==> src/rtl/ok_axil_pkg.sv <==
// ok_axil_pkg: shared types and helpers for the FrontPanel AXI4-Lite register bank.
// Holds response codes, the default bank size, FSM state types and the byte-lane merge.
package ok_axil_pkg;

  localparam logic [1:0] RESP_OKAY   = 2'b00;
  localparam logic [1:0] RESP_SLVERR = 2'b10;
  localparam logic [1:0] RESP_DECERR = 2'b11;

  localparam int OK_NUM_REGS = 16;

  typedef enum logic {
    W_IDLE = 1'b0,
    W_RESP = 1'b1
  } w_state_e;

  typedef enum logic {
    R_IDLE = 1'b0,
    R_DATA = 1'b1
  } r_state_e;

  function automatic logic [31:0] byte_merge(
    input logic [31:0] old_w,
    input logic [31:0] new_w,
    input logic [3:0]  strb
  );
    logic [31:0] m;
    m = old_w;
    for (int b = 0; b < 4; b++) begin
      if (strb[b]) m[8*b +: 8] = new_w[8*b +: 8];
    end
    return m;
  endfunction

endpackage

==> src/rtl/ok_axil_reg_bank.sv <==
// ok_axil_reg_bank: AXI4-Lite slave exposing NUM_REGS RW control and RO status words.
// Ports: okClkIn/reset, AXI-Lite AW/W/B/AR/R, ctrl_regs out, status_in in, wr_pulse out.
module ok_axil_reg_bank
  import ok_axil_pkg::*;
#(
  parameter int          ADDR_WIDTH  = 12,
  parameter int          DATA_WIDTH  = 32,
  parameter int          NUM_REGS    = OK_NUM_REGS,
  parameter logic [31:0] RESET_VALUE = 32'h0
) (
  input  logic                           okClkIn,
  input  logic                           reset,
  input  logic [ADDR_WIDTH-1:0]          s_axi_awaddr,
  input  logic                           s_axi_awvalid,
  output logic                           s_axi_awready,
  input  logic [DATA_WIDTH-1:0]          s_axi_wdata,
  input  logic [DATA_WIDTH/8-1:0]        s_axi_wstrb,
  input  logic                           s_axi_wvalid,
  output logic                           s_axi_wready,
  output logic [1:0]                     s_axi_bresp,
  output logic                           s_axi_bvalid,
  input  logic                           s_axi_bready,
  input  logic [ADDR_WIDTH-1:0]          s_axi_araddr,
  input  logic                           s_axi_arvalid,
  output logic                           s_axi_arready,
  output logic [DATA_WIDTH-1:0]          s_axi_rdata,
  output logic [1:0]                     s_axi_rresp,
  output logic                           s_axi_rvalid,
  input  logic                           s_axi_rready,
  output logic [NUM_REGS*DATA_WIDTH-1:0] ctrl_regs,
  input  logic [NUM_REGS*DATA_WIDTH-1:0] status_in,
  output logic [NUM_REGS-1:0]            wr_pulse
);

  localparam int IW = ADDR_WIDTH - 2;

  typedef logic [IW-1:0] idx_t;
  typedef logic [NUM_REGS-1:0][31:0] bank_t;

  w_state_e            w_state, w_state_d;
  logic                aw_held, aw_held_d;
  logic                w_held, w_held_d;
  idx_t                aw_idx, aw_idx_d;
  logic [31:0]         wdata_q, wdata_d;
  logic [3:0]          wstrb_q, wstrb_d;
  logic [1:0]          bresp_q, bresp_d;
  logic [NUM_REGS-1:0] pulse_q, pulse_d;
  bank_t               ctrl_q, ctrl_d;
  bank_t               status_w;

  r_state_e            r_state, r_state_d;
  logic [31:0]         rdata_q, rdata_d;
  logic [1:0]          rresp_q, rresp_d;

  logic                aw_hs, w_hs, ar_hs;
  idx_t                cm_idx, ar_idx;
  logic [31:0]         cm_data;
  logic [3:0]          cm_strb;

  logic                unused_addr_lsbs;

  assign unused_addr_lsbs =
    ^{s_axi_awaddr[1:0], s_axi_araddr[1:0]};

  assign status_w  = status_in;
  assign ctrl_regs = ctrl_q;
  assign wr_pulse  = pulse_q;

  // Readies are gated by reset so nothing is accepted while it is held.
  assign s_axi_awready =
    !reset && (w_state == W_IDLE) && !aw_held;
  assign s_axi_wready =
    !reset && (w_state == W_IDLE) && !w_held;
  assign s_axi_arready =
    !reset && (r_state == R_IDLE);

  assign s_axi_bvalid = (w_state == W_RESP);
  assign s_axi_bresp  = bresp_q;
  assign s_axi_rvalid = (r_state == R_DATA);
  assign s_axi_rdata  = rdata_q;
  assign s_axi_rresp  = rresp_q;

  assign aw_hs = s_axi_awvalid && s_axi_awready;
  assign w_hs  = s_axi_wvalid && s_axi_wready;
  assign ar_hs = s_axi_arvalid && s_axi_arready;

  // A beat arriving in the commit cycle is used directly.
  assign cm_idx  = aw_held ? aw_idx
                           : s_axi_awaddr[ADDR_WIDTH-1:2];
  assign cm_data = w_held ? wdata_q : s_axi_wdata;
  assign cm_strb = w_held ? wstrb_q : s_axi_wstrb;
  assign ar_idx  = s_axi_araddr[ADDR_WIDTH-1:2];

  always_comb begin
    w_state_d = w_state;
    aw_held_d = aw_held;
    w_held_d  = w_held;
    aw_idx_d  = aw_idx;
    wdata_d   = wdata_q;
    wstrb_d   = wstrb_q;
    bresp_d   = bresp_q;
    ctrl_d    = ctrl_q;
    pulse_d   = '0;
    unique case (w_state)
      W_IDLE: begin
        if (aw_hs) begin
          aw_held_d = 1'b1;
          aw_idx_d  = s_axi_awaddr[ADDR_WIDTH-1:2];
        end
        if (w_hs) begin
          w_held_d = 1'b1;
          wdata_d  = s_axi_wdata;
          wstrb_d  = s_axi_wstrb;
        end
        if ((aw_held || aw_hs) && (w_held || w_hs)) begin
          aw_held_d = 1'b0;
          w_held_d  = 1'b0;
          w_state_d = W_RESP;
          bresp_d   = RESP_DECERR;
          for (int i = 0; i < NUM_REGS; i++) begin
            if (cm_idx == idx_t'(i)) begin
              ctrl_d[i] =
                byte_merge(ctrl_q[i], cm_data, cm_strb);
              pulse_d[i] = 1'b1;
              bresp_d    = RESP_OKAY;
            end
            if (cm_idx == idx_t'(NUM_REGS + i)) begin
              bresp_d = RESP_SLVERR;
            end
          end
        end
      end
      W_RESP: begin
        if (s_axi_bready) w_state_d = W_IDLE;
      end
    endcase
  end

  // Reads sample ctrl_q before this cycle's commit lands.
  always_comb begin
    r_state_d = r_state;
    rdata_d   = rdata_q;
    rresp_d   = rresp_q;
    unique case (r_state)
      R_IDLE: begin
        if (ar_hs) begin
          r_state_d = R_DATA;
          rdata_d   = '0;
          rresp_d   = RESP_DECERR;
          for (int i = 0; i < NUM_REGS; i++) begin
            if (ar_idx == idx_t'(i)) begin
              rdata_d = ctrl_q[i];
              rresp_d = RESP_OKAY;
            end
            if (ar_idx == idx_t'(NUM_REGS + i)) begin
              rdata_d = status_w[i];
              rresp_d = RESP_OKAY;
            end
          end
        end
      end
      R_DATA: begin
        if (s_axi_rready) r_state_d = R_IDLE;
      end
    endcase
  end

  always_ff @(posedge okClkIn) begin
    if (reset) begin
      w_state <= W_IDLE;
      aw_held <= 1'b0;
      w_held  <= 1'b0;
      aw_idx  <= '0;
      wdata_q <= '0;
      wstrb_q <= '0;
      bresp_q <= RESP_OKAY;
      pulse_q <= '0;
      ctrl_q  <= {NUM_REGS{RESET_VALUE}};
      r_state <= R_IDLE;
      rdata_q <= '0;
      rresp_q <= RESP_OKAY;
    end else begin
      w_state <= w_state_d;
      aw_held <= aw_held_d;
      w_held  <= w_held_d;
      aw_idx  <= aw_idx_d;
      wdata_q <= wdata_d;
      wstrb_q <= wstrb_d;
      bresp_q <= bresp_d;
      pulse_q <= pulse_d;
      ctrl_q  <= ctrl_d;
      r_state <= r_state_d;
      rdata_q <= rdata_d;
      rresp_q <= rresp_d;
    end
  end

endmodule

==> config.mk <==
export PLATFORM = asap7
export DESIGN_NAME = ok_axil_reg_bank
export DESIGN_NICKNAME = d
export VERILOG_FILES = /design/src/rtl/ok_axil_pkg.sv /design/src/rtl/ok_axil_reg_bank.sv
export SDC_FILE = /design/constraint.sdc
export NUM_CORES = 1
export LEC_CHECK = 0
export BUFFER_PORTS_ARGS = -buffer_cell BUFx2_ASAP7_75t_R
export CAP_MARGIN = 30
export CELL_PAD_IN_SITES_DETAIL_PLACEMENT = 1
export CELL_PAD_IN_SITES_GLOBAL_PLACEMENT = 2
export CORE_ASPECT_RATIO = 1.75
export CORE_MARGIN = 2
export CORE_UTILIZATION = 36
export CORNER = WC
export CTS_BUF_LIST = BUFx8_ASAP7_75t_R
export CTS_CLUSTER_SIZE = 10
export DETAILED_ROUTE_END_ITERATION = 8
export PLACE_DENSITY_LB_ADDON = 0.1
export SYNTH_ARGS = -nofsm -noshare
export SYNTH_HDL_FRONTEND = slang
export SYNTH_SLANG_ARGS = --single-unit
export TNS_END_PERCENT = 20
==> constraint.sdc <==
# times in ps, capacitances in fF
create_clock -name okClkIn -period 1890 [get_ports okClkIn]
set_input_delay 283.5 -clock okClkIn [delete_from_list [all_inputs] [get_ports okClkIn]]
set_output_delay 283.5 -clock okClkIn [all_outputs]
set_load 10 [all_outputs]
==> results of run 1 <==
==> registers in the layout, summed over array words and instances, names as in the netlist <==
| name | count |
|---|---|
| s_axi_rvalid | 1 |
| s_axi_rresp | 1 |
| wdata_q | 32 |
| w_held | 1 |
| s_axi_rdata | 32 |
| s_axi_bvalid | 1 |
| aw_idx | 10 |
| aw_held | 1 |
| s_axi_bresp | 2 |
| ctrl_regs | 512 |
| wr_pulse | 16 |
| wstrb_q | 4 |
==> worst max-delay path by stage <==
stage | endpoint | depth (start not counted)
after floorplan | s_axi_rdata[17] | 11
after global placement | s_axi_rdata[6] | 11
after detailed placement | s_axi_rdata[6] | 11
after CTS | s_axi_rdata[6] | 11
after global routing | s_axi_rdata[6] | 11
final | s_axi_rdata[3] | 11
==> metrics by stage <==
stage | cells | instance area, um2 | hold WS [ps] | utilization, % | total power, mW
floorplan | 4571 | 528 | 99.1 | - | 0.383
global placement | 5339 | 564 | 102 | 38.7 | 0.411
detailed placement | 5339 | 564 | 102 | 38.7 | 0.411
CTS | 5471 | 583 | 103 | 40.0 | 0.658
global route | 5471 | 583 | 108 | 40.0 | 0.671
finish | 5471 | 583 | 103 | 40.0 | 0.658
==> power breakdown <==
group	switching (mW)	internal, mW	total (mW)
Clock	0.120	0.136	0.256
Sequential	0.00247	0.308	0.312
Combinational	0.0561	0.0277	0.0903
Total	0.178	0.471	0.658
==> tightest hold or removal path: stages, from the launching register on <==
cell      delay [ps]
DFFHQNx1          76
OA21x2            36
AOI21x1           11
==> final cells by class <==
type                    count  share of cell area [%]
multi-input cells        2238                    42.3
flip-flops and latches    613                    30.7
repair buffers           1232                    15.6
clock inverters            37                   0.320
clock buffers              95                    2.85
inverters                 788                    5.93
well taps                 468                    2.34
==> metal layers <==
layer / wire length (um) / GRT usage (%)
M7: 0 / 0
M6: 18 / 0.0620
M5: 1140 / 4.45
M4: 4680 / 12.3
M3: 12300 / 33.2
M2: 9430 / 35.2
==> Yosys cell counts (29+ instances only) <==
| cell | n |
|---|---|
| OA211x2 | 598 |
| NOR2x1 | 70 |
| BUFx2 | 916 |
| INVx1 | 788 |
| AO221x1 | 83 |
| DFFHQNx1 | 613 |
| AO22x1 | 78 |
| NAND2x1 | 183 |
| AO32x1 | 54 |
| AND2x2 | 30 |
| AOI221x1 | 43 |
| AO21x1 | 580 |
| OR3x1 | 49 |
| AOI22x1 | 29 |
| OR2x2 | 41 |
| OA21x2 | 129 |
| OA222x2 | 69 |
| AO222x2 | 32 |
==> cell usage in the layout (no fill, tap or decap) <==
| cell type | netlist | layout |
|---|---|---|
| OR4x1 | 23 | 23 |
| OR2x2 | 41 | 41 |
| AO222x2 | 32 | 32 |
| INVx3 | 0 | 1 |
| AND5x1 | 2 | 2 |
| AO21x1 | 580 | 580 |
| INVx1 | 788 | 813 |
| OA221x2 | 1 | 1 |
| DFFHQNx1 | 613 | 613 |
| BUFx3 | 15 | 26 |
| OAI21x1 | 15 | 15 |
| INVx2 | 0 | 6 |
| AO22x1 | 78 | 78 |
| INVx4 | 0 | 5 |
| NOR3x1 | 3 | 3 |
| OR5x1 | 19 | 19 |
| NOR2x1 | 70 | 70 |
| AND4x1 | 12 | 12 |
| AOI221x1 | 43 | 43 |
| AO32x1 | 54 | 54 |
| AO31x2 | 2 | 2 |
| OR3x1 | 49 | 49 |
| NAND2x1 | 183 | 183 |
| AOI211x1 | 8 | 8 |
| AND2x2 | 30 | 30 |
| BUFx8 | 0 | 95 |
| OAI22x1 | 4 | 4 |
| BUFx5 | 0 | 17 |
| OA33x2 | 13 | 13 |
| AOI21x1 | 24 | 24 |
| AOI22x1 | 29 | 29 |
| OA22x2 | 22 | 22 |
| BUFx6f | 1 | 2 |
| OA222x2 | 69 | 69 |
| AO221x1 | 83 | 83 |
| OA21x2 | 129 | 129 |
| AND3x1 | 22 | 22 |
| OA211x2 | 598 | 598 |
| BUFx2 | 916 | 1187 |
==> cells by family after synthesis <==
family | Yosys count | share of synthesized area [%]
flip-flops | 613 | 33.9
AO/OA/AOI/OAI | 1784 | 38.9
AND/OR/NAND/NOR | 454 | 7.78
buffers and inverters | 1720 | 19.5
==> flow_metrics.env, run 1 <==
export IMPL_status="completed"
export IMPL_syn_nets=5150
export IMPL_crit_required_ps=2002
export IMPL_synth_cell_types=34
export IMPL_startpoint="s_axi_araddr[9]"
export IMPL_wl_um=27500
export IMPL_maxSlewViolCount=0
export IMPL_criticalPathCategory="primary input to flip-flop"
export IMPL_hold_class="flip-flop to flip-flop"
export IMPL_first_iter_violations=1386
export IMPL_setup_ws_ps=798
export IMPL_first_pass_iters=5
export IMPL_seq_area_frac_synth_pct=33.9
export IMPL_clock_root_buffer="BUFx8"
export IMPL_cts_hold_buf=0
export IMPL_relSlewSlack_pct=16.5
export IMPL_postCtsSetupBuffers=0
export IMPL_peakVddDrop_uv=424
export IMPL_period_share_pct=57.8
export IMPL_rsz0062_at_grt="false"
export IMPL_core_um2=1460
export IMPL_synth_main_ff_cell="DFFHQNx1"
export IMPL_drc_errors=0
export IMPL_finalNetCount=5531
export IMPL_end_kind="flip-flop"
export IMPL_r2r_start="aw_held"
export IMPL_setup_tns_ps=0
export IMPL_min_period_ps=1092
export IMPL_start_kind="primary input"
export IMPL_min_to="s_axi_rdata[5]"
export IMPL_powerDensity_nw_per_um2=1130
export IMPL_path_clk_slew_ps=21
export IMPL_path_cells="BUFx2 > OR5x1 > OR4x1 > BUFx2 > NOR2x1 > BUFx3 > AOI221x1 > AO32x1 > AO22x1 > AO32x1 > AOI21x1"
export IMPL_clk_latency_ps=141
export IMPL_synthToLayoutAreaGrowth_pct=10.4
export IMPL_grt_use_total_pct=17.3
export IMPL_finalWeightedCongestion=0.629
export IMPL_die_w_um=32.9
export IMPL_cts_tree="done"
export IMPL_max_stage_delay_ps=140
export IMPL_htreeDepth=3
export IMPL_yosys_warnings=1
export IMPL_drive_gt1_share_pct=45.5
export IMPL_synth_area_um2=528
export IMPL_grt_first_pass_wirelength_um=35200
export IMPL_n_fill_cell=9504
export IMPL_rr_worst_depth=9
export IMPL_fp_row_count=187
export IMPL_fin_skew_ps=11.4
export IMPL_ff2ff_setup_slack_ps=1024
export IMPL_dp_hpwl_um=21400
export IMPL_final_hold_viol_count=0
export IMPL_synth_area_leader_cell="DFFHQNx1"
export IMPL_timing_rr_end="ctrl_regs[274]"
export IMPL_initial_core_util_pct=36.2
export IMPL_vias=49100
export IMPL_grt_ovfl_total=0
export IMPL_cpLargestDelayFamily="simple AND/OR/NAND/NOR gates"
export IMPL_fmax_mhz=916
export IMPL_numCtsBuffers=79
export IMPL_clk_path_buf_depth=3
export IMPL_synth_top_area_share_pct=33.9
export IMPL_ant_nets=0
export IMPL_syn_inst=4571
export IMPL_cts_resized=0
export IMPL_wl_per_cell_um=5.03
export IMPL_setup_viol=0
export IMPL_min_from="s_axi_rdata[5]"
export IMPL_cts_num_sinks=613
export IMPL_multiInputGateArea_um2=246
export IMPL_min_path_cells=2
export IMPL_p_leak_nw=8430
export IMPL_die_h_um=54.7
export IMPL_crit_slowest_cell="OR4x1"
export IMPL_ys_async_sr_fraction_pct=0
export IMPL_vias_per_cell=8.98
export IMPL_path_buf_inv=3
export IMPL_seqCellArea_um2=179
export IMPL_die_area_um2=1800
export IMPL_worst_path_max_fanout=36
export IMPL_grt_max_degree=99
export IMPL_critPathArrivalTime_ps=1204
export IMPL_num_io_pins=1148
export IMPL_syn_avg_cell_area_um2=0.115
export IMPL_maxCapViolCount=0
export IMPL_num_antenna_cells=0
export IMPL_ys_ff_latch=613
export IMPL_io_buffer_count=1143
export IMPL_dpl_worst_slack_ps=674
export IMPL_grt_pass1_vias=40900
export IMPL_synth_area_top_cells="DFFHQNx1 34%, OA211x2 13%, BUFx2 13%, AO21x1 9.6%, INVx1 6.5%"
export IMPL_worst_slew_pin_slew_ps=267
(Power assumes the default switching activity.)
==> run 2: changes to the inputs <==
Settings changed: CORE_UTILIZATION 36 to 30.
Clock period 1890 ps to 1000 ps, I/O delays scaled along.
==> run 2 against run 1 <==
Register-to-register slack got worse by 870 ps. Clock skew increased by 0.24 ps. First-iteration DRC count increased by 1.1%. Core utilization decreased by 6.1 points. Final cell count increased by 1.9%. Sequential share of layout area decreased by 0.36 points. Global-route usage decreased by 0.74 points. Final area increased by 1.2%. Non-clock buffer count increased by 59. Setup slack got worse by 640 ps. Wire length increased by 13%. Total power increased by 92%. Critical path type is now flip-flop to flip-flop. Highest routed layer is now M7.
==> flow_metrics.env, run 2 (synthesis gave the netlist of run 1 again) <==
export IMPL_min_period_ps=842
export IMPL_max_stage_delay_ps=128
export IMPL_p_seq_share_pct=46.5
export IMPL_initial_core_util_pct=30.3
export IMPL_maxCapViolCount=0
export IMPL_setup_tns_ps=0
export IMPL_ant_nets=0
export IMPL_status="completed"
export IMPL_num_io_pins=1148
export IMPL_grt_first_pass_wirelength_um=39000
export IMPL_criticalPathCategory="flip-flop to flip-flop"
export IMPL_hold_class="primary input to flip-flop"
export IMPL_final_common_cell="BUFx2"
export IMPL_die_h_um=59.5
export IMPL_period_share_pct=84.2
export IMPL_core_um2=1740
export IMPL_setup_ws_ps=158
export IMPL_crit_slowest_cell="NAND2x1"
export IMPL_dp_hpwl_um=24200
export IMPL_die_w_um=35.7
export IMPL_crit_required_ps=1116
export IMPL_intPower_mw=0.896
export IMPL_clk_path_buf_depth=3
export IMPL_io_buffer_count=1143
export IMPL_p_sw_share_pct=28.4
export IMPL_r2r_start="aw_held"
export IMPL_p_leak_nw=8580
export IMPL_min_to="s_axi_bvalid"
export IMPL_start_kind="flip-flop"
export IMPL_vias=50500
export IMPL_powerDensity_nw_per_um2=2140
export IMPL_min_from="s_axi_bready"
export IMPL_path_clk_slew_ps=23
export IMPL_clock_root_buffer="BUFx8"
export IMPL_grt_ovfl_total=0
export IMPL_path_cells="INVx1 > NOR2x1 > AOI21x1 > OR3x1 > NOR2x1 > BUFx2 > NAND2x1 > OA211x2"
export IMPL_fin_skew_ps=11.6
export IMPL_postCtsSetupBuffers=0
export IMPL_clk_latency_ps=143
export IMPL_worst_slew_pin_slew_ps=288
export IMPL_grt_max_degree=130
export IMPL_largest_reg_flops=512
export IMPL_setup_viol=0
export IMPL_numCtsBuffers=80
export IMPL_first_iter_violations=1401
export IMPL_p_sw_mw=0.359
export IMPL_first_pass_iters=6
export IMPL_timing_rr_end="ctrl_regs[177]"
export IMPL_cts_hold_buf=0
export IMPL_grt_pass1_vias=41300
export IMPL_num_antenna_cells=0
export IMPL_cts_num_sinks=613
export IMPL_fp_row_count=204
export IMPL_peakVddDrop_uv=780
export IMPL_die_area_um2=2120
export IMPL_wl_um=31200
export IMPL_htreeDepth=3
export IMPL_min_path_cells=3
export IMPL_finalNetCount=5591
export IMPL_drc_errors=0
export IMPL_ff2ff_setup_slack_ps=158
export IMPL_relSlewSlack_pct=9.99
export IMPL_pwr_share_comb_pct=14.6
export IMPL_rsz0062_at_grt="false"
export IMPL_cts_resized=0
export IMPL_finalWeightedCongestion=0.642
export IMPL_drive_gt1_share_pct=46.2
export IMPL_rr_worst_depth=8
export IMPL_end_kind="flip-flop"
export IMPL_fmax_mhz=1190
export IMPL_dpl_worst_slack_ps=60.2
export IMPL_cts_tree="done"
export IMPL_wl_per_cell_um=5.59
export IMPL_crit_top_cell="NOR2x1"
export IMPL_maxSlewViolCount=0
export IMPL_clock_power_share_pct=38.9
export IMPL_vias_per_cell=9.05
export IMPL_critPathArrivalTime_ps=958
export IMPL_grt_use_total_pct=16.6
export IMPL_final_cell_mix="1233 x BUFx2, 812 x INVx1, 613 x DFFHQNx1, 598 x OA211x2, 580 x AO21x1"
export IMPL_worst_path_max_fanout=22
export IMPL_final_hold_viol_count=0
export IMPL_synthToLayoutAreaGrowth_pct=11.7
run 2: cell types whose count changed in the layout (fill, tap and decap cells not counted):
cell / previous run / this run
BUFx2: 1187 / 1233
BUFx3: 26 / 24
BUFx6f: 2 / 17
BUFx8: 95 / 96
INVx1: 813 / 812
INVx2: 6 / 7
INVx3: 1 / 4
INVx4: 5 / 4
run 2: routing by layer:
layer  routed length [um]  track usage, %  vias up  part of all wire (%)
M1                      -               -    16400                     -
M2                  11500            36.0    29000                    37
M3                  13600            31.0     4582                    44
M4                   5130            11.6      511                    16
M5                    832            2.90       20                   2.7
M6                     16          0.0204        2                 0.051
M7                     10          0.0491        -                 0.032
run 2: how the worst max path moves through the flow:
stage                          startpoint               to  slack (ps)  cells after the start
after detailed placement  s_axi_araddr[9]  s_axi_rdata[16]          60                     11
after CTS                         aw_held   ctrl_regs[181]         156                      8
after global placement    s_axi_araddr[9]  s_axi_rdata[16]          61                     11
after global routing              aw_held   ctrl_regs[179]         133                      8
after floorplan           s_axi_araddr[9]  s_axi_rdata[17]         283                     11
final                             aw_held   ctrl_regs[177]         158                      8
run 2: final cells by class:
| class | instances | area, um2 |
|---|---|---|
| clock buffers | 96 | 16.8 |
| clock inverters | 39 | 2.01 |
| fillers | 10600 | 1150 |
| inverters | 788 | 34.6 |
| multi-input cells | 2238 | 246 |
| flip-flops and latches | 613 | 179 |
| well taps | 511 | 14.9 |
| repair buffers | 1291 | 96.4 |
run 2: power by group through the flow:
stage | sequential (mW) | combinational, mW | clock, mW
after floorplan | 0.607 | 0.111 | 0
after global placement | 0.607 | 0.182 | 0
after detailed placement | 0.607 | 0.182 | 0
after CTS | 0.588 | 0.183 | 0.493
after global routing | 0.588 | 0.189 | 0.512
final | 0.588 | 0.184 | 0.491
run 2: critical path: cells and delay by family (launching register included):
kind	cells	cell delay, ps
simple gates	4	371
buf+inv	2	213
flops	1	110
compound gates	2	108
run 2: through the flow:
| step | hold slack [ps] | instance area (um2) | cells | power [mW] | utilization (%) |
|---|---|---|---|---|---|
| 2_1_floorplan | 99.1 | 528 | 4571 | 0.718 | - |
| 4_1_cts | 29.1 | 590 | 5576 | 1.26 | 33.8 |
| 6_report | 46.6 | 590 | 5576 | 1.26 | 33.8 |
| 3_5_place_dp | 102 | 571 | 5441 | 0.790 | 32.8 |
| 3_3_place_gp | 102 | 571 | 5441 | 0.790 | 32.8 |
| 5_1_grt | 31.5 | 590 | 5576 | 1.29 | 33.8 |
==> run 3: changes to the inputs <==
Settings changed: ABC_AREA set to 1, CORE_UTILIZATION 30 to 33.
Clock period 1000 ps to 775 ps, I/O delays scaled along.
==> run 3 against run 2 <==
Area after synthesis down 7.3%. Synthesized cell count is 12% lower. Clock power increased by 27%. First-iteration DRC count decreased by 37%.
==> flow_metrics.env, run 3 <==
export IMPL_seqCellArea_um2=179
export IMPL_p_seq_share_pct=46.8
export IMPL_synth_compound_area_share_pct=40.7
export IMPL_final_hold_viol_count=0
export IMPL_rsz0062_at_grt="false"
export IMPL_clk_latency_ps=141
export IMPL_dpl_worst_slack_ps=-5.04
export IMPL_worst_path_max_fanout=18
export IMPL_yosys_warnings=1
export IMPL_wl_per_cell_um=4.91
export IMPL_total_power_mw=1.62
export IMPL_die_area_um2=1820
export IMPL_r2r_start="s_axi_bvalid"
export IMPL_syn_avg_cell_area_um2=0.121
export IMPL_pwr_share_comb_pct=14.8
export IMPL_fmax_mhz=1360
export IMPL_crit_top_cell="OA21x2"
export IMPL_status="completed"
export IMPL_grt_ovfl_total=0
export IMPL_finalWeightedCongestion=0.651
export IMPL_first_pass_iters=4
export IMPL_p_sw_share_pct=26.4
export IMPL_first_iter_violations=879
export IMPL_largest_reg_flops=512
export IMPL_synthToLayoutAreaGrowth_pct=22.4
export IMPL_grt_pass1_vias=40400
export IMPL_setup_tns_ps=0
export IMPL_fin_skew_ps=10.4
export IMPL_crit_slowest_cell="DFFHQNx1"
export IMPL_synth_top_area_share_pct=36.5
export IMPL_synthSimpleGateAreaFrac_pct=12.3
export IMPL_syn_inst=4036
export IMPL_hold_class="primary input to flip-flop"
export IMPL_intPower_mw=1.18
export IMPL_period_share_pct=95.2
export IMPL_ys_ff_latch=613
export IMPL_finalNetCount=5723
export IMPL_fp_row_count=188
export IMPL_path_clk_slew_ps=24
export IMPL_n_fill_cell=9885
export IMPL_powerDensity_nw_per_um2=2700
export IMPL_synth_area_leader_cell="DFFHQNx1"
export IMPL_vias_per_cell=8.55
export IMPL_cts_num_sinks=613
export IMPL_synth_xor_area_share_pct=0
export IMPL_maxCapViolCount=0
export IMPL_synth_cell_types=41
export IMPL_core_um2=1470
export IMPL_clock_root_buffer="BUFx8"
export IMPL_min_from="s_axi_wdata[10]"
export IMPL_path_cells="INVx4 > NOR2x2 > BUFx2 > AO21x1 > AND2x4 > INVx3 > OR3x1 > NOR2x1 > NAND2x1 > OA21x2 > OA21x2"
export IMPL_hold_slack_ps=15.7
export IMPL_synthAdderAreaFrac_pct=0
export IMPL_initial_core_util_pct=33.2
export IMPL_crit_required_ps=892
export IMPL_num_antenna_cells=0
export IMPL_critPathArrivalTime_ps=855
export IMPL_wl_m2_um=9630
export IMPL_wl_um=27800
export IMPL_max_stage_delay_ps=114
export IMPL_p_sw_mw=0.428
export IMPL_criticalPathCategory="flip-flop to flip-flop"
export IMPL_post_route_util_pct=40.6
export IMPL_die_h_um=54.9
export IMPL_io_buffer_count=1143
export IMPL_clk_path_buf_depth=3
export IMPL_placedCellCount=5520
export IMPL_worst_slew_pin_slew_ps=276
export IMPL_drive_gt1_share_pct=54.4
export IMPL_cts_resized=0
export IMPL_grt_first_pass_wirelength_um=35500
export IMPL_clock_power_share_pct=38.4
export IMPL_synth_comb_area_leader="compound AO/OA/AOI/OAI gates"
export IMPL_final_cell_mix="1241 x BUFx2, 1149 x OA21x2, 662 x INVx1, 612 x DFFHQNx1, 212 x NAND2x1"
export IMPL_grt_use_total_pct=17.4
export IMPL_grt_max_degree=100
export IMPL_m4RoutedLength_um=4290
export IMPL_relSlewSlack_pct=13.7
export IMPL_start_kind="flip-flop"
export IMPL_dp_hpwl_um=22400
export IMPL_final_area_um2=599
export IMPL_maxSlewViolCount=0
export IMPL_startpoint="s_axi_bvalid"
export IMPL_p_leak_nw=8930
export IMPL_vias=48400
export IMPL_wl_m3_um=12700
export IMPL_synth_most_common_cell="OA21x2"
export IMPL_peakVddDrop_uv=968
export IMPL_syn_nets=4615
export IMPL_final_common_cell="BUFx2"
export IMPL_synth_main_ff_cell="DFFHQNx1"
export IMPL_htreeDepth=3
export IMPL_end_kind="flip-flop"
export IMPL_setup_viol=0
export IMPL_seq_area_frac_synth_pct=36.5
export IMPL_min_period_ps=738
export IMPL_cts_tree="done"
export IMPL_num_io_pins=1148
export IMPL_ys_async_sr_fraction_pct=0
export IMPL_ant_nets=0
export IMPL_dpl_cell_area_um2=580
export IMPL_synth_area_top_cells="DFFHQNx1 37%, OA21x2 24%, INVx1 5.8%, NAND2x1 3.8%, BUFx2 3.8%"
export IMPL_numCtsBuffers=77
export IMPL_multiInputGateArea_um2=260
export IMPL_die_w_um=33.1
export IMPL_yosys_top_cells_count="1149 x OA21x2, 644 x INVx1, 613 x DFFHQNx1"
export IMPL_synth_area_um2=489
export IMPL_setup_ws_ps=37.5
export IMPL_drc_errors=0
export IMPL_layout_cells_non_filler=5663
==> run 3: cell types whose count changed in the layout (fill, tap and decap cells not counted), sizes merged, moves of 41 or more <==
cell	change
OA211	-558
INV	-123
NOR2	+45
AND3	+45
AND2	+73
AO22	-75
OA222	-69
OA21	+1020
AO32	+92
AOI21	+41
AO21	-369
==> run 3: cell families (layout without fill, tap and decap cells) <==
family	count (synthesis)	count (layout)
compound gates	1840	1840
buf+inv	953	2109
simple gates	630	630
flops	613	613
==> run 3: metal layers <==
metal  vias to the layer above  track usage, %  share of wire, %
M3                        4029            34.2                46
M2                       27600            34.9                35
M6                           0               0            0.0072
M4                         599            11.3                15
M7                           -               0                 0
M5                          10            4.69               4.3
M1                       16100               -                 -
==> run 3: cell type report <==
type | instances | share of cell area (%)
Clock buffer | 97 | 2.83
Clock inverter | 30 | 0.248
Inverter | 674 | 5.02
Multi-Input combinational cell | 2470 | 43.4
Sequential cell | 613 | 29.8
Tap cell | 471 | 2.29
Timing Repair Buffer | 1308 | 16.4
==> run 3: what timing repair did <==
| action | in CTS | in global routing |
|---|---|---|
| hold buffers | 13 | 3 |
| endpoints found under the hold margin | 11 | 3 |
| setup buffers | 0 | 0 |
==> run 3: path summary, 6_finish.rpt <==
kind,depth (start not counted),slack [ps],end
setup reg to reg,11,37,ctrl_regs[110]
hold reg to reg,1,78,aw_idx[6]
setup / recovery,11,37,ctrl_regs[110]
hold / removal,2,16,wdata_q[10]
==> run 3: critical path, delay by kind of cell, from the launching register on <==
family                 cells  cell delay [ps]
AND/OR/NAND/NOR            5              297
AO/OA/AOI/OAI              3              149
buffers and inverters      3              135
flip-flops                 1              114
==> run 3: power groups by stage <==
stage | Combinational (mW) | Sequential, mW | Clock, mW
detailed placement | 0.235 | 0.784 | 0
CTS | 0.236 | 0.759 | 0.623
finish | 0.239 | 0.759 | 0.622
global placement | 0.234 | 0.783 | 0
global route | 0.245 | 0.759 | 0.648
floorplan | 0.148 | 0.783 | 0
